<file path="src/rtl/ucode_loader_if.sv">
// ucode_loader_if: byte stream into the loader plus the sequencer ROM-write port.
// The slave modport is the loader side: it sinks the stream and drives the ROM write.
// The master modport is the host/ROM side.
interface ucode_loader_if #(
  parameter int ADDR_W = 8
);
  logic              s_valid;
  logic              s_ready;
  logic [7:0]        s_data;
  logic              rom_we;
  logic [ADDR_W-1:0] rom_waddr;
  logic [15:0]       rom_wdata;

  modport slave (
    input  s_valid, s_data,
    output s_ready, rom_we, rom_waddr, rom_wdata
  );

  modport master (
    output s_valid, s_data,
    input  s_ready, rom_we, rom_waddr, rom_wdata
  );
endinterface

</file>
<file path="src/rtl/ucode_loader.sv">
// ucode_loader: assembles a framed byte stream (N, N x {lo,hi}, XOR checksum)
// into 16-bit instructions written to consecutive sequencer ROM addresses.
// Optional feature macro AUTO_START_EN: after a good checksum wait for the
// sequencer to be idle and pulse seq_start_o once.
module ucode_loader #(
  parameter int ADDR_W    = 8,
  parameter int BASE_ADDR = 0
) (
  input  logic                  clk_i,
  input  logic                  rst_n_i,
  ucode_loader_if.slave         bus,
  input  logic                  abort_i,
  input  logic                  seq_ready_i,
  output logic                  seq_start_o,
  output logic                  busy_o,
  output logic                  done_o,
  output logic                  err_o
);

  typedef enum logic [2:0] {
    ST_IDLE,
    ST_LO,
    ST_HI,
`ifdef AUTO_START_EN
    ST_START,
`endif
    ST_CHK
  } state_t;

  state_t            state_q, state_d;
  logic [7:0]        n_q, n_d;
  logic [7:0]        idx_q, idx_d;
  logic [7:0]        lo_q, lo_d;
  logic [7:0]        chk_q, chk_d;
  logic              err_q, err_d;
  logic              done_q, done_d;
  logic              busy_q, busy_d;
  logic              we_q, we_d;
  logic [ADDR_W-1:0] waddr_q, waddr_d;
  logic [15:0]       wdata_q, wdata_d;
  logic              start_q, start_d;
  logic              s_ready;
  logic              accept;

  assign accept      = bus.s_valid & s_ready;
  assign bus.s_ready = s_ready;
  assign bus.rom_we    = we_q;
  assign bus.rom_waddr = waddr_q;
  assign bus.rom_wdata = wdata_q;
  assign busy_o      = busy_q;
  assign done_o      = done_q;
  assign err_o       = err_q;
`ifdef AUTO_START_EN
  assign seq_start_o = start_q;
`else
  assign seq_start_o = 1'b0;
`endif

  // Next-state, handshake and write/flag decode; abort overrides everything else.
  always_comb begin
    state_d = state_q;
    n_d     = n_q;
    idx_d   = idx_q;
    lo_d    = lo_q;
    chk_d   = chk_q;
    err_d   = err_q;
    done_d  = 1'b0;
    we_d    = 1'b0;
    waddr_d = waddr_q;
    wdata_d = wdata_q;
    start_d = 1'b0;
    s_ready = 1'b0;

    case (state_q)
      ST_IDLE: begin
        // Gated by reset so the stream sees s_ready=0 while held in reset.
        s_ready = seq_ready_i & rst_n_i;
        if (accept) begin
          n_d     = bus.s_data;
          err_d   = 1'b0;
          chk_d   = bus.s_data;
          idx_d   = 8'd0;
          state_d = (bus.s_data != 8'd0) ? ST_LO : ST_CHK;
        end
      end
      ST_LO: begin
        s_ready = 1'b1;
        if (accept) begin
          lo_d    = bus.s_data;
          chk_d   = chk_q ^ bus.s_data;
          state_d = ST_HI;
        end
      end
      ST_HI: begin
        s_ready = 1'b1;
        if (accept) begin
          chk_d   = chk_q ^ bus.s_data;
          we_d    = 1'b1;
          wdata_d = {bus.s_data, lo_q};
          waddr_d = ADDR_W'(BASE_ADDR) + ADDR_W'(idx_q);
          idx_d   = idx_q + 8'd1;
          state_d = (({1'b0, idx_q} + 9'd1) < {1'b0, n_q}) ? ST_LO : ST_CHK;
        end
      end
      ST_CHK: begin
        s_ready = 1'b1;
        if (accept) begin
          done_d = 1'b1;
          if (bus.s_data != chk_q) begin
            err_d   = 1'b1;
            state_d = ST_IDLE;
          end else begin
`ifdef AUTO_START_EN
            state_d = ST_START;
`else
            state_d = ST_IDLE;
`endif
          end
        end
      end
`ifdef AUTO_START_EN
      ST_START: begin
        if (seq_ready_i) begin
          start_d = 1'b1;
          state_d = ST_IDLE;
        end
      end
`endif
      default: state_d = ST_IDLE;
    endcase

    // A byte accepted alongside abort is consumed but has no effect.
    if (abort_i && (state_q != ST_IDLE)) begin
      state_d = ST_IDLE;
      err_d   = 1'b1;
      done_d  = 1'b0;
      we_d    = 1'b0;
      start_d = 1'b0;
      waddr_d = waddr_q;
      wdata_d = wdata_q;
    end

    busy_d = (state_d != ST_IDLE);
  end

  // State and output registers with synchronous active-low reset.
  always_ff @(posedge clk_i) begin
    if (!rst_n_i) begin
      state_q <= ST_IDLE;
      n_q     <= 8'd0;
      idx_q   <= 8'd0;
      lo_q    <= 8'd0;
      chk_q   <= 8'd0;
      err_q   <= 1'b0;
      done_q  <= 1'b0;
      busy_q  <= 1'b0;
      we_q    <= 1'b0;
      waddr_q <= ADDR_W'(BASE_ADDR);
      wdata_q <= 16'd0;
      start_q <= 1'b0;
    end else begin
      state_q <= state_d;
      n_q     <= n_d;
      idx_q   <= idx_d;
      lo_q    <= lo_d;
      chk_q   <= chk_d;
      err_q   <= err_d;
      done_q  <= done_d;
      busy_q  <= busy_d;
      we_q    <= we_d;
      waddr_q <= waddr_d;
      wdata_q <= wdata_d;
      start_q <= start_d;
    end
  end

endmodule

</file>
<file path="src/flat_wrapper.sv">
// flat-port wrapper written by rule: the top's interface ports become plain ports
module ucode_loader_flat 
#(
  parameter int ADDR_W    = 8,
  parameter int BASE_ADDR = 0
)
  (clk_i, rst_n_i, abort_i, seq_ready_i, seq_start_o, busy_o, done_o, err_o, bus_s_valid, bus_s_data, bus_s_ready, bus_rom_we, bus_rom_waddr, bus_rom_wdata);
  ucode_loader_if #(.ADDR_W(ADDR_W)) bus_i ();
  input  logic clk_i;
  input  logic rst_n_i;
  input  logic abort_i;
  input  logic seq_ready_i;
  output logic seq_start_o;
  output logic busy_o;
  output logic done_o;
  output logic err_o;
  input wire logic [$bits(bus_i.s_valid)-1:0] bus_s_valid;
  input wire logic [$bits(bus_i.s_data)-1:0] bus_s_data;
  output wire logic [$bits(bus_i.s_ready)-1:0] bus_s_ready;
  output wire logic [$bits(bus_i.rom_we)-1:0] bus_rom_we;
  output wire logic [$bits(bus_i.rom_waddr)-1:0] bus_rom_waddr;
  output wire logic [$bits(bus_i.rom_wdata)-1:0] bus_rom_wdata;
  assign bus_i.s_valid = bus_s_valid;
  assign bus_i.s_data = bus_s_data;
  assign bus_s_ready = bus_i.s_ready;
  assign bus_rom_we = bus_i.rom_we;
  assign bus_rom_waddr = bus_i.rom_waddr;
  assign bus_rom_wdata = bus_i.rom_wdata;
  ucode_loader #(.ADDR_W(ADDR_W), .BASE_ADDR(BASE_ADDR)) u_core (.clk_i(clk_i), .rst_n_i(rst_n_i), .bus(bus_i), .abort_i(abort_i), .seq_ready_i(seq_ready_i), .seq_start_o(seq_start_o), .busy_o(busy_o), .done_o(done_o), .err_o(err_o));
endmodule
</file>
<file path="config.mk">
export PLATFORM = asap7
export DESIGN_NAME = ucode_loader_flat
export DESIGN_NICKNAME = d
export VERILOG_FILES = /design/src/rtl/ucode_loader_if.sv /design/src/rtl/ucode_loader.sv /design/src/flat_wrapper.sv
export SDC_FILE = /design/constraint.sdc
export NUM_CORES = 1
export LEC_CHECK = 0
export BUFFER_PORTS_ARGS = -buffer_cell BUFx2_ASAP7_75t_R
export CORE_ASPECT_RATIO = 0.75
export CORE_UTILIZATION = 55
export CORNER = TC
export DETAILED_ROUTE_END_ITERATION = 8
export PLACE_DENSITY = 0.78
export SYNTH_ARGS = -nofsm -noshare
export SYNTH_HDL_FRONTEND = slang
export SYNTH_SLANG_ARGS = --single-unit
</file>
<file path="constraint.sdc">
# times in ps, capacitances in fF
create_clock -name clk_i -period 850 [get_ports clk_i]
set_input_delay 85 -clock clk_i [delete_from_list [all_inputs] [get_ports clk_i]]
set_output_delay 85 -clock clk_i [all_outputs]
set_load 0.5 [all_outputs]
</file>
* After elaboration in Yosys (flattened, before gate mapping)
Index checks and enable logic that the tools add are counted.
Storage, ports and cells: bits in registers 63, input bits 13, output and inout port bits 30, logic and storage cells 70
Cells by class: add/sub/neg operators 2, magnitude comparators 1, equal/unequal tests 10, muxes and demuxes 21, bitwise gates (word level) 7, reduce and logical (&&, ||, !) cells 18
Operators by type and width (count):
- $mux W8 | 4
- $pmux W8 S2 | 2
- $mux W3 | 5
- $pmux W3 S4 | 1
- $add A8 B1 Y9 const B | 1
- $lt A9 B8 Y1 | 1
- $ne A3 B1 Y1 const B | 3
- $reduce_and A3 Y1 | 3
- $reduce_bool A3 Y1 | 3
- $reduce_or A3 Y1 | 3
- $add A8 B1 Y8 const B | 1
- $ne A8 B8 Y1 | 1
- $reduce_bool A8 Y1 | 1
- $xor A8 B8 Y8 | 1
- $eq A3 B2 Y1 const B | 2
- $ne A2 B1 Y1 const B | 3
- $mux W1 | 5
- $mux W2 | 2
- $not A1 Y1 | 4
- $pmux W1 S2 | 2
- $reduce_and A2 Y1 | 2
- $reduce_and A4 Y1 | 1
- $reduce_bool A2 Y1 | 2
- $eq A3 B1 Y1 const B | 1
- 4 further kinds | 5

* Longest topological paths before layout
Gate-level depths: netlist of run 1.
word-level depth 8, mapped depth 11, depth with buffers taken out 9

* Worst setup path before layout of run 1
Ideal clock, no wire load.
path type register -> register, start register u_core.idx_q[2], end register u_core.state_q[1], arrival 333.3 ps, slack 499.3 ps, stages on the path, launching flop included 12, path buffers 2, cells stage by stage DFFHQNx1 -> BUFx6f -> OR5x1 -> BUFx6f -> OR3x2 -> INVx2 -> FAx1 -> INVx1 -> OA21x2 -> OA211x2 -> OA21x2 -> OA21x2
Between the ends: cells in the longest elaborated chain, start to end 6
Ends and longest elaborated chain:
- start: declaration | line ucode_loader.sv:32 | logic [7:0] idx_q, idx_d;
- start signal: assignment | line ucode_loader.sv:164 | idx_q <= idx_d;
- $add A8 B1 Y9 | line ucode_loader.sv:102 | state_d = (({1'b0, idx_q} + 9'd1) < {1'b0, n_q}) ? ST_LO : ST_CHK;
- $lt A9 B8 Y1 | line ucode_loader.sv:102
- $mux W2 | line ucode_loader.sv:102
- $mux W3 | line ucode_loader.sv:96 | if (accept) begin
- $pmux W3 S4 | line ucode_loader.sv:74 | case (state_q)
- $mux W3 | line ucode_loader.sv:133 | if (abort_i && (state_q != ST_IDLE)) begin
- end signal: assignment | line ucode_loader.sv:162 | state_q <= state_d;
- end: declaration | line ucode_loader.sv:30 | state_t state_q, state_d;
No other way between the ends. A chain may end at the register's enable or synchronous reset.

* Worst setup path after layout of run 1
start register u_core.idx_q[1], end register u_core.state_q[1]
Same word-level chain as after synthesis.

==> results.sh, run 1 <==
export IMPL_syn_area_um2=45.3
export IMPL_drtIter0Drc=61
export IMPL_drv_slew=0
export IMPL_cts_setup_buffers=0
export IMPL_synthXorXnorAreaFrac_pct=3.90
export IMPL_switching_power_mw=0.0450
export IMPL_ctsHoldBuffers=0
export IMPL_cp_top_family="simple AND/OR/NAND/NOR gates"
export IMPL_dr_wl_m4_um=86
export IMPL_cts_sinks=62
export IMPL_dr_total_vias=3089
export IMPL_die_y_um=9.86
export IMPL_initial_core_util_pct=57.5
export IMPL_crit_path_max_incr_delay_ps=89
export IMPL_io_buffers=41
export IMPL_num_rows=28
export IMPL_num_antenna_cells=0
export IMPL_yosysSeqAreaShare_pct=39.9
export IMPL_crit_start="u_core.idx_q[1]"
export IMPL_yosysUniqueCellTypes=32
export IMPL_first_global_vias=2782
export IMPL_synthAdderAreaFrac_pct=0.451
export IMPL_drc=0
export IMPL_wl_m3_um=356
export IMPL_cts_resized=0
export IMPL_syn_to_final_growth_pct=9.37
export IMPL_grt_max_degree=59
export IMPL_wl_m2_um=336
export IMPL_synth_seq_cells=62
export IMPL_fin_skew_ps=5.47
export IMPL_synth_common_cells="DFFHQNx1 (62), OA211x2 (44), INVx1 (41)"
export IMPL_synth_comb_area_leader="compound AO/OA/AOI/OAI gates"
export IMPL_yosysWarnings=1
export IMPL_drt_total_wl_um=804
export IMPL_drv_cap=0
export IMPL_cts_root_buf="BUFx2"
export IMPL_tns_ps=0
export IMPL_wl_per_cell_um=1.81
export IMPL_overflow=0
export IMPL_cts_tree="done"
export IMPL_drive_above_1_share_pct=43.7
export IMPL_hold_violations=0
export IMPL_clk_pin_slew_ps=34
export IMPL_outcome="finished clean"
export IMPL_track_usage_pct=8.33
export IMPL_critPathCaptureType="flip-flop"
export IMPL_synth_area_leaders="DFFHQNx1 (40%), OA211x2 (11%), NAND2x1 (6.6%)"
export IMPL_synth_compound_area_share_pct=25.2
export IMPL_synth_ff_type="DFFHQNx1"
export IMPL_top_layer="M5"
export IMPL_tightest_slew_ps=178
export IMPL_startpoint_type="flip-flop"
export IMPL_rr_endpoint="u_core.state_q[1]"
export IMPL_htreeDepth=3
export IMPL_netlist_top_cell_by_area="DFFHQNx1"
export IMPL_finalCoreUtilization_pct=62.9
export IMPL_coreArea_um2=78.8
export IMPL_dpl_hpwl_um=562
export IMPL_cts_buffers=9
export IMPL_yosysMostFrequentCell="DFFHQNx1"
export IMPL_period_minus_slack_ps=386
export IMPL_crit_cells=9
export IMPL_slew_headroom_pct=44.5
export IMPL_rsz0062_at_grt="no"
export IMPL_place_congestion=0.574
export IMPL_power_share_clock_pct=35.4
export IMPL_crit_end="u_core.state_q[1]"
export IMPL_drt_pre_antenna_iters=3
export IMPL_fmax_mhz=2590
export IMPL_synth_cells=356
export IMPL_swShare_pct=26.0
export IMPL_worstPathMaxFanout=10
export IMPL_p_int_mw=0.128
export IMPL_clk_latency_ps=63
export IMPL_syn_num_nets=370
export IMPL_critPathBufInv=2
export IMPL_worstPathRequired_ps=902
export IMPL_ir_worst_vdd_uv=1260
export IMPL_synth_top_cell_area_share_pct=39.9
export IMPL_reg2reg_slack_ps=464
export IMPL_grt_pass1_wl_mm=1.29
export IMPL_hp_class="input port to flip-flop"
export IMPL_reg2regPathDepth=9
export IMPL_worstPathArrival_ps=438
export IMPL_crit_top_cell="OA21x2"
export IMPL_worstPathCellList="OR5x1 > OR3x2 > INVx2 > FAx1 > INVx1 > OA21x2 > OA211x2 > OA21x2 > OA21x2"
export IMPL_reg2reg_from="u_core.idx_q[1]"
export IMPL_synth_avg_cell_area_um2=0.127
export IMPL_synth_simple_area_share_pct=21.9
export IMPL_fin_nets=398
export IMPL_final_antenna_net_count=0
export IMPL_ios=43
export IMPL_comb_power_share_pct=11.8
export IMPL_clockBufferDepth=2
export IMPL_die_x_um=12.5
export IMPL_post_route_period_util_pct=45.4
export IMPL_synth_async_reset_ratio_pct=0
export IMPL_finalSetupViolations=0
export IMPL_path_class="flip-flop to flip-flop"
export IMPL_dieArea_um2=123
export IMPL_leakagePower_nw=48.5
export IMPL_powerDensity_mw_per_mm2=3500
export IMPL_seqPwrFrac_pct=52.8
export IMPL_critPathSlowestCell="DFFHQNx1"
export IMPL_via_per_inst=6.94
==> metal layers <==
metal	vias to the layer above	global-route usage [%]
M5	0	2.43
M6	0	0
M4	37	3.55
M1	1249	-
M2	1641	20.4
M3	162	14.6
M7	-	0
==> power by group through the flow <==
stage / Clock (mW) / Combinational (mW) / Sequential [mW]
after floorplan: 0 / 0.0172 / 0.0950
after global placement: 0 / 0.0201 / 0.0955
after detailed placement: 0 / 0.0204 / 0.0955
after CTS: 0.0617 / 0.0205 / 0.0916
after global routing: 0.0645 / 0.0215 / 0.0918
final: 0.0614 / 0.0205 / 0.0916
==> worst register-to-register path: stages (launching register included) <==
cell      delay [ps]
DFFHQNx1          89
OR5x1             80
OR3x2             51
INVx2             15
FAx1              40
INVx1             13
OA21x2            21
OA211x2           26
OA21x2            21
OA21x2            20
==> worst min-delay path by stage <==
| stage | from | end | slack, ps | cells past startpoint |
|---|---|---|---|---|
| finish | bus_s_valid | u_core.done_o | 44 | 2 |
| floorplan | u_core.bus.rom_waddr[0] | u_core.bus.rom_waddr[0] | 75 | 2 |
| CTS | bus_s_valid | u_core.done_o | 41 | 2 |
| detailed placement | u_core.bus.rom_wdata[6] | u_core.bus.rom_wdata[6] | 76 | 2 |
| global placement | u_core.bus.rom_wdata[15] | u_core.bus.rom_wdata[15] | 75 | 2 |
| global route | bus_s_valid | u_core.done_o | 39 | 2 |
==> metrics by stage <==
| step | hold WS [ps] | setup WS (ps) | cell area, um2 | std cells | power (mW) |
|---|---|---|---|---|---|
| detailed placement | 75.9 | 418 | 47.9 | 429 | 0.116 |
| floorplan | 74.9 | 499 | 45.3 | 356 | 0.112 |
| global placement | 75.3 | 427 | 47.9 | 429 | 0.116 |
| finish | 44.0 | 464 | 49.5 | 445 | 0.174 |
| global route | 38.7 | 453 | 49.5 | 445 | 0.178 |
| CTS | 41.4 | 466 | 49.5 | 445 | 0.174 |
==> state kept, by name, indices dropped and copies added (netlist names) <==
register              flops
u_core.done_o             1
u_core.n_q                8
u_core.chk_q              8
u_core.bus.rom_waddr      8
u_core.busy_o             1
u_core.lo_q               8
u_core.state_q            2
u_core.bus.rom_we         1
u_core.err_o              1
u_core.bus.rom_wdata     16
u_core.idx_q              8
==> cell families after synthesis <==
group                      Yosys count
DFF                                 62
other                                1
adders and majority gates            1
and+or+nand+nor                    111
xor gates and xnor gates            11
buffers and inverters               66
AOI/OAI and AO/OA                  104
==> final cells by class <==
| class | count | area (um2) |
|---|---|---|
| clock inverters | 3 | 0.277 |
| multi-input cells | 227 | 23.3 |
| fillers | 446 | 29.3 |
| clock buffers | 13 | 1.34 |
| flip-flops and latches | 62 | 18.1 |
| repair buffers | 41 | 2.99 |
| tie cells | 1 | 0.0437 |
| well taps | 56 | 1.63 |
| inverters | 42 | 1.85 |
==> cell usage in the layout, fill, tap and decap left out, types with 15 or more instances in the layout <==
master,synthesis,final
OR2x2,15,15
DFFHQNx1,62,62
AO21x1,22,22
AND2x2,16,16
OA21x2,23,23
NAND2x1,34,34
INVx1,41,41
OA211x2,44,44
NOR2x1,25,25
BUFx2,19,51
Note: power is estimated with default switching activity, not from simulation.
==> inputs of run 2 (changes only) <==
--- a/config.mk
+++ b/config.mk
@@ -5,6 +5,7 @@
 export SDC_FILE = /design/constraint.sdc
 export NUM_CORES = 1
 export LEC_CHECK = 0
+export ABC_AREA = 1
 export BUFFER_PORTS_ARGS = -buffer_cell BUFx2_ASAP7_75t_R
 export CORE_ASPECT_RATIO = 0.75
 export CORE_UTILIZATION = 55
==> constraint.sdc (replaced) <==
# times in ps, capacitances in fF
create_clock -name clk_i -period 390 [get_ports clk_i]
set_input_delay 39 -clock clk_i [delete_from_list [all_inputs] [get_ports clk_i]]
set_output_delay 39 -clock clk_i [all_outputs]
set_load 0.5 [all_outputs]
==> results.sh, run 2 <==
export IMPL_outcome="finished clean"
export IMPL_cts_sinks=62
export IMPL_fmax_mhz=2830
export IMPL_path_class="flip-flop to flip-flop"
export IMPL_worstPathMaxFanout=7
export IMPL_clk_pin_slew_ps=32
export IMPL_syn_to_final_growth_pct=13.0
export IMPL_critPathSlowestCell="DFFHQNx1"
export IMPL_fin_skew_ps=5.78
export IMPL_die_y_um=9.88
export IMPL_swShare_pct=24.0
export IMPL_overflow=0
export IMPL_syn_area_um2=45.6
export IMPL_worstPathArrival_ps=401
export IMPL_synth_top_cell_area_share_pct=39.7
export IMPL_power_mw=0.440
export IMPL_p_int_mw=0.335
export IMPL_hold_violations=0
export IMPL_synth_avg_cell_area_um2=0.127
export IMPL_drtIter0Drc=110
export IMPL_final_antenna_net_count=0
export IMPL_drt_total_wl_um=753
export IMPL_io_buffers=41
export IMPL_synth_area_leaders="DFFHQNx1 (40%), NAND2x1 (10%), OA211x2 (9.0%)"
export IMPL_drive_above_1_share_pct=39.9
export IMPL_fillers=417
export IMPL_dr_total_vias=3044
export IMPL_finalWorstSetupSlack_ps=36.7
export IMPL_num_antenna_cells=0
export IMPL_worstPathCellList="NOR2x1 > NAND2x2 > NOR2x2 > NAND2x2 > INVx1 > FAx1 > INVx1 > OAI21x1 > NOR2x2 > OAI21x1 > OAI21x1 > AOI21x1 > AOI21x1"
export IMPL_yosysWarnings=1
export IMPL_rsz0062_at_grt="no"
export IMPL_finalCoreUtilization_pct=65.0
export IMPL_yosysUniqueCellTypes=34
export IMPL_ff_latch_area_um2=18.1
export IMPL_die_x_um=12.5
export IMPL_cts_root_buf="BUFx2"
export IMPL_netlist_top_cell_by_area="DFFHQNx1"
export IMPL_syn_num_nets=374
export IMPL_cp_top_family="simple AND/OR/NAND/NOR gates"
export IMPL_place_ws_ps=38.1
export IMPL_powerDensity_mw_per_mm2=8550
export IMPL_first_global_vias=2765
export IMPL_clk_latency_ps=63
export IMPL_drv_cap=0
export IMPL_initial_core_util_pct=57.5
export IMPL_tns_ps=0
export IMPL_switching_power_mw=0.105
export IMPL_fin_nets=415
export IMPL_crit_path_max_incr_delay_ps=61
export IMPL_final_common_cell="INVx1"
export IMPL_place_area_um2=49.0
export IMPL_htreeDepth=3
export IMPL_place_congestion=0.578
export IMPL_post_route_period_util_pct=90.6
export IMPL_synth_async_reset_ratio_pct=0
export IMPL_synth_cells=360
export IMPL_via_per_inst=6.59
export IMPL_cts_tree="done"
export IMPL_grt_pass1_wl_mm=1.24
export IMPL_drc=0
export IMPL_worstPathRequired_ps=437
export IMPL_critPathCaptureType="flip-flop"
export IMPL_ios=43
export IMPL_period_minus_slack_ps=353
export IMPL_hp_class="input port to flip-flop"
export IMPL_comb_power_share_pct=12.9
export IMPL_critPathBufInv=2
export IMPL_drt_pre_antenna_iters=3
export IMPL_slew_headroom_pct=54.1
export IMPL_crit_top_cell="OAI21x1"
export IMPL_seqPwrFrac_pct=46.1
export IMPL_grt_max_degree=60
export IMPL_dpl_hpwl_um=550
export IMPL_num_rows=28
export IMPL_yosysSeqAreaShare_pct=39.7
export IMPL_final_cell_mix="INVx1 (70), DFFHQNx1 (62), NAND2x1 (53), BUFx2 (53), OA211x2 (35)"
export IMPL_dieArea_um2=124
export IMPL_startpoint_type="flip-flop"
export IMPL_ir_worst_vdd_uv=2710
export IMPL_multi_input_area_um2=22.5
export IMPL_synth_ff_type="DFFHQNx1"
export IMPL_post_route_cell_area_um2=51.5
export IMPL_synth_seq_cells=62
export IMPL_clockBufferDepth=2
export IMPL_largest_reg_flops=16
export IMPL_drv_slew=0
export IMPL_tightest_slew_ps=147
export IMPL_coreArea_um2=79.2
export IMPL_cts_buffers=9
export IMPL_leakagePower_nw=49.8
export IMPL_yosysMostFrequentCell="INVx1"
export IMPL_synth_common_cells="INVx1 (70), DFFHQNx1 (62), NAND2x1 (53)"
export IMPL_track_usage_pct=7.85
export IMPL_wl_per_cell_um=1.63
export IMPL_power_share_clock_pct=41.0
export IMPL_finalSetupViolations=0
==> run 2: changes by cell type in the layout (fill, tap and decap cells not counted), moves of 11 or more <==
cell	before	now
OR2x2	15	0
AO21x1	22	6
INVx1	41	70
OA21x2	23	34
NAND2x1	34	53
NOR2x1	25	10
==> run 2: timing repair <==
item	CTS	global route
hold buffers	0	2
endpoints found under the hold margin	0	3
resized for setup	0	0
setup buffers	0	0
==> run 2: path summary, 6_finish.rpt <==
kind | startpoint | end | slack, ps | cells past startpoint
worst max-delay path | u_core.idx_q[2] | u_core.busy_o | 37 | 13
worst min register to register | u_core.n_q[2] | u_core.n_q[2] | 63 | 1
worst min-delay path | abort_i | u_core.done_o | 6 | 3
worst max register to register | u_core.idx_q[2] | u_core.busy_o | 37 | 13
==> run 2: layout make-up <==
type / instances / area share [%]
Multi-Input combinational cell: 207 / 43.7
Clock buffer: 15 / 4.30
Clock inverter: 1 / 0.198
Sequential cell: 62 / 35.1
Tie cell: 1 / 0.0850
Tap cell: 56 / 3.17
Timing Repair Buffer: 48 / 7.17
Inverter: 72 / 6.23
==> run 2: cells by family after synthesis <==
kind of cell	Yosys count	synth area share (%)
compound gates	100	24.3
simple gates	96	21.2
buf+inv	90	10.8
flops	62	39.7
xor+xnor	10	3.52
fa+ha+maj	1	0.448
other cells	1	0.0960
==> run 2: metrics by stage <==
stage | hold slack (ps) | cells
floorplan | 45.8 | 360
global placement | 63.2 | 444
global route | 0.801 | 462
CTS | 3.30 | 460
detailed placement | 63.1 | 444
finish | 5.63 | 462
==> run 2: worst register-to-register path, stage delays in order (launching register included) <==
cell and delay (ps):
DFFHQNx1 61, NOR2x1 36, NAND2x2 29, NOR2x2 16, NAND2x2 22, INVx1 22, FAx1 43, INVx1 17
OAI21x1 17, NOR2x2 16, OAI21x1 15, OAI21x1 15, AOI21x1 15, AOI21x1 15
==> run 2: layer usage <==
metal	global-route usage (%)	up-vias	wire, um
M1	-	1243	-
M3	14.1	158	343
M5	2.62	0	22
M4	3.03	28	75
M7	0	-	0
M6	0	0	0
M2	18.8	1615	312
==> run 2: power groups by stage <==
| stage | Clock (mW) | Sequential [mW] | Combinational [mW] |
|---|---|---|---|
| after floorplan | 0 | 0.211 | 0.0500 |
| after global placement | 0 | 0.211 | 0.0556 |
| after detailed placement | 0 | 0.211 | 0.0562 |
| after CTS | 0.183 | 0.203 | 0.0565 |
| after global routing | 0.189 | 0.203 | 0.0595 |
| final | 0.181 | 0.203 | 0.0568 |
==> inputs of run 3 (changes only) <==
--- a/config.mk
+++ b/config.mk
@@ -7,11 +7,12 @@
 export LEC_CHECK = 0
 export ABC_AREA = 1
 export BUFFER_PORTS_ARGS = -buffer_cell BUFx2_ASAP7_75t_R
-export CORE_ASPECT_RATIO = 0.75
+export CORE_ASPECT_RATIO = 1.4
 export CORE_UTILIZATION = 55
 export CORNER = TC
 export DETAILED_ROUTE_END_ITERATION = 8
 export PLACE_DENSITY = 0.78
+export SLEW_MARGIN = 20
 export SYNTH_ARGS = -nofsm -noshare
 export SYNTH_HDL_FRONTEND = slang
 export SYNTH_SLANG_ARGS = --single-unit
==> results.sh, run 3 (synthesis gave the netlist of run 2 again) <==
export IMPL_finalCoreUtilization_pct=63.5
export IMPL_place_area_um2=49.4
export IMPL_overflow=0
export IMPL_cts_resized=0
export IMPL_dr_total_vias=3073
export IMPL_worstPathMaxFanout=7
export IMPL_cts_sinks=62
export IMPL_fin_nets=414
export IMPL_rr_endpoint="u_core.busy_o"
export IMPL_leakagePower_nw=47.4
export IMPL_drv_cap=0
export IMPL_initial_core_util_pct=56.8
export IMPL_clockBufferDepth=2
export IMPL_via_per_inst=6.36
export IMPL_num_antenna_cells=0
export IMPL_slew_headroom_pct=57.7
export IMPL_fillers=463
export IMPL_die_x_um=9.69
export IMPL_drt_pre_antenna_iters=4
export IMPL_post_route_period_util_pct=90.6
export IMPL_reg2reg_from="u_core.idx_q[0]"
export IMPL_dpl_hpwl_um=543
export IMPL_cts_setup_buffers=0
export IMPL_ir_worst_vdd_uv=1810
export IMPL_tns_ps=0
export IMPL_ios=43
export IMPL_clk_latency_ps=63
export IMPL_reg2regPathDepth=13
export IMPL_largest_reg_flops=16
export IMPL_cts_root_buf="BUFx2"
export IMPL_fmax_mhz=2830
export IMPL_num_rows=39
export IMPL_rsz0062_at_grt="no"
export IMPL_final_antenna_net_count=0
export IMPL_clk_pin_slew_ps=33
export IMPL_track_usage_pct=7.89
export IMPL_coreArea_um2=80.2
export IMPL_crit_start="u_core.idx_q[0]"
export IMPL_drt_total_wl_um=770
export IMPL_dp_cells=464
export IMPL_grt_max_degree=60
export IMPL_startpoint_type="flip-flop"
export IMPL_tightest_slew_ps=135
export IMPL_hp_class="input port to flip-flop"
export IMPL_final_cell_mix="INVx1 (70), DFFHQNx1 (62), BUFx2 (56)"
export IMPL_crit_end="u_core.busy_o"
export IMPL_reg2reg_slack_ps=37
export IMPL_cts_buffers=9
export IMPL_io_buffers=41
export IMPL_fin_skew_ps=5.73
export IMPL_place_congestion=0.533
export IMPL_period_minus_slack_ps=353
export IMPL_finalWorstSetupSlack_ps=36.8
export IMPL_finalSetupViolations=0
export IMPL_wl_per_cell_um=1.59
export IMPL_powerDensity_mw_per_mm2=7300
export IMPL_outcome="finished clean"
export IMPL_first_global_vias=2813
export IMPL_cts_tree="done"
export IMPL_place_ws_ps=38.3
export IMPL_drive_above_1_share_pct=39.8
export IMPL_hold_ws_ps=6.78
export IMPL_die_y_um=12.8
export IMPL_syn_to_final_growth_pct=11.8
export IMPL_htreeDepth=3
export IMPL_worstPathArrival_ps=402
export IMPL_path_class="flip-flop to flip-flop"
export IMPL_drtIter0Drc=89
export IMPL_drv_slew=0
export IMPL_drc=0
export IMPL_critPathCaptureType="flip-flop"
export IMPL_worstPathRequired_ps=439
export IMPL_stdcell_count=483
export IMPL_post_route_cell_area_um2=50.9
export IMPL_final_common_cell="INVx1"
export IMPL_power_mw=0.372
export IMPL_hold_violations=0
export IMPL_grt_pass1_wl_mm=1.26
export IMPL_dieArea_um2=124
run 3: cell types whose count changed in the layout (fill, tap and decap cells not counted):
cell	before	now
INVx5	1	0
BUFx6f	2	1
INVx3	0	3
BUFx24	2	0
BUFx2	53	56
BUFx10	3	1
BUFx3	3	2
run 3: timing repair:
action,CTS,global route
endpoints found under the hold margin,0,4
endpoints found under the setup margin,0,0
hold buffers,0,3
run 3: worst min path at each step:
stage,startpoint,end,slack [ps],depth (start not counted)
after floorplan,bus_s_data[2],u_core.n_q[2],46,2
after global placement,u_core.n_q[2],u_core.n_q[2],62,1
after detailed placement,u_core.n_q[2],u_core.n_q[2],62,1
after CTS,bus_s_data[7],u_core.lo_q[7],4,2
after global routing,bus_s_data[4],u_core.lo_q[4],0.6,2
final,bus_s_data[6],u_core.n_q[6],7,2
run 3: critical path, stage by stage (launching register included):
cell      delay, ps
DFFHQNx1         80
NOR2x2           25
NAND2x2          23
NOR2x2           16
NAND2x2          23
INVx1            22
FAx1             43
INVx1            17
OAI21x1          17
NOR2x2           16
OAI21x1          13
OAI21x1          14
AOI21x1          15
AOI21x1          14
run 3: layout make-up:
type | instances | area (um2) | share of cell area (%)
Tap cell | 78 | 2.27 | 4.46
Inverter | 72 | 3.21 | 6.30
Tie cell | 1 | 0.0437 | 0.0859
Sequential cell | 62 | 18.1 | 35.5
Clock buffer | 13 | 1.08 | 2.12
Multi-Input combinational cell | 207 | 22.5 | 44.2
Timing Repair Buffer | 47 | 3.53 | 6.93
Clock inverter | 3 | 0.219 | 0.429
run 3: report_power, final:
part           switching, mW  internal [mW]
logic                 0.0297         0.0274
clock network         0.0677         0.0442
registers            0.00519          0.198
run 3: routing by layer:
layer	up-vias	wire length, um	global-route usage (%)
M1	1240	-	-
M2	1651	282	16.3
M7	-	0	0
M3	150	399	16.3
M5	0	29	3.12
M6	0	0	0
M4	32	58	2.85
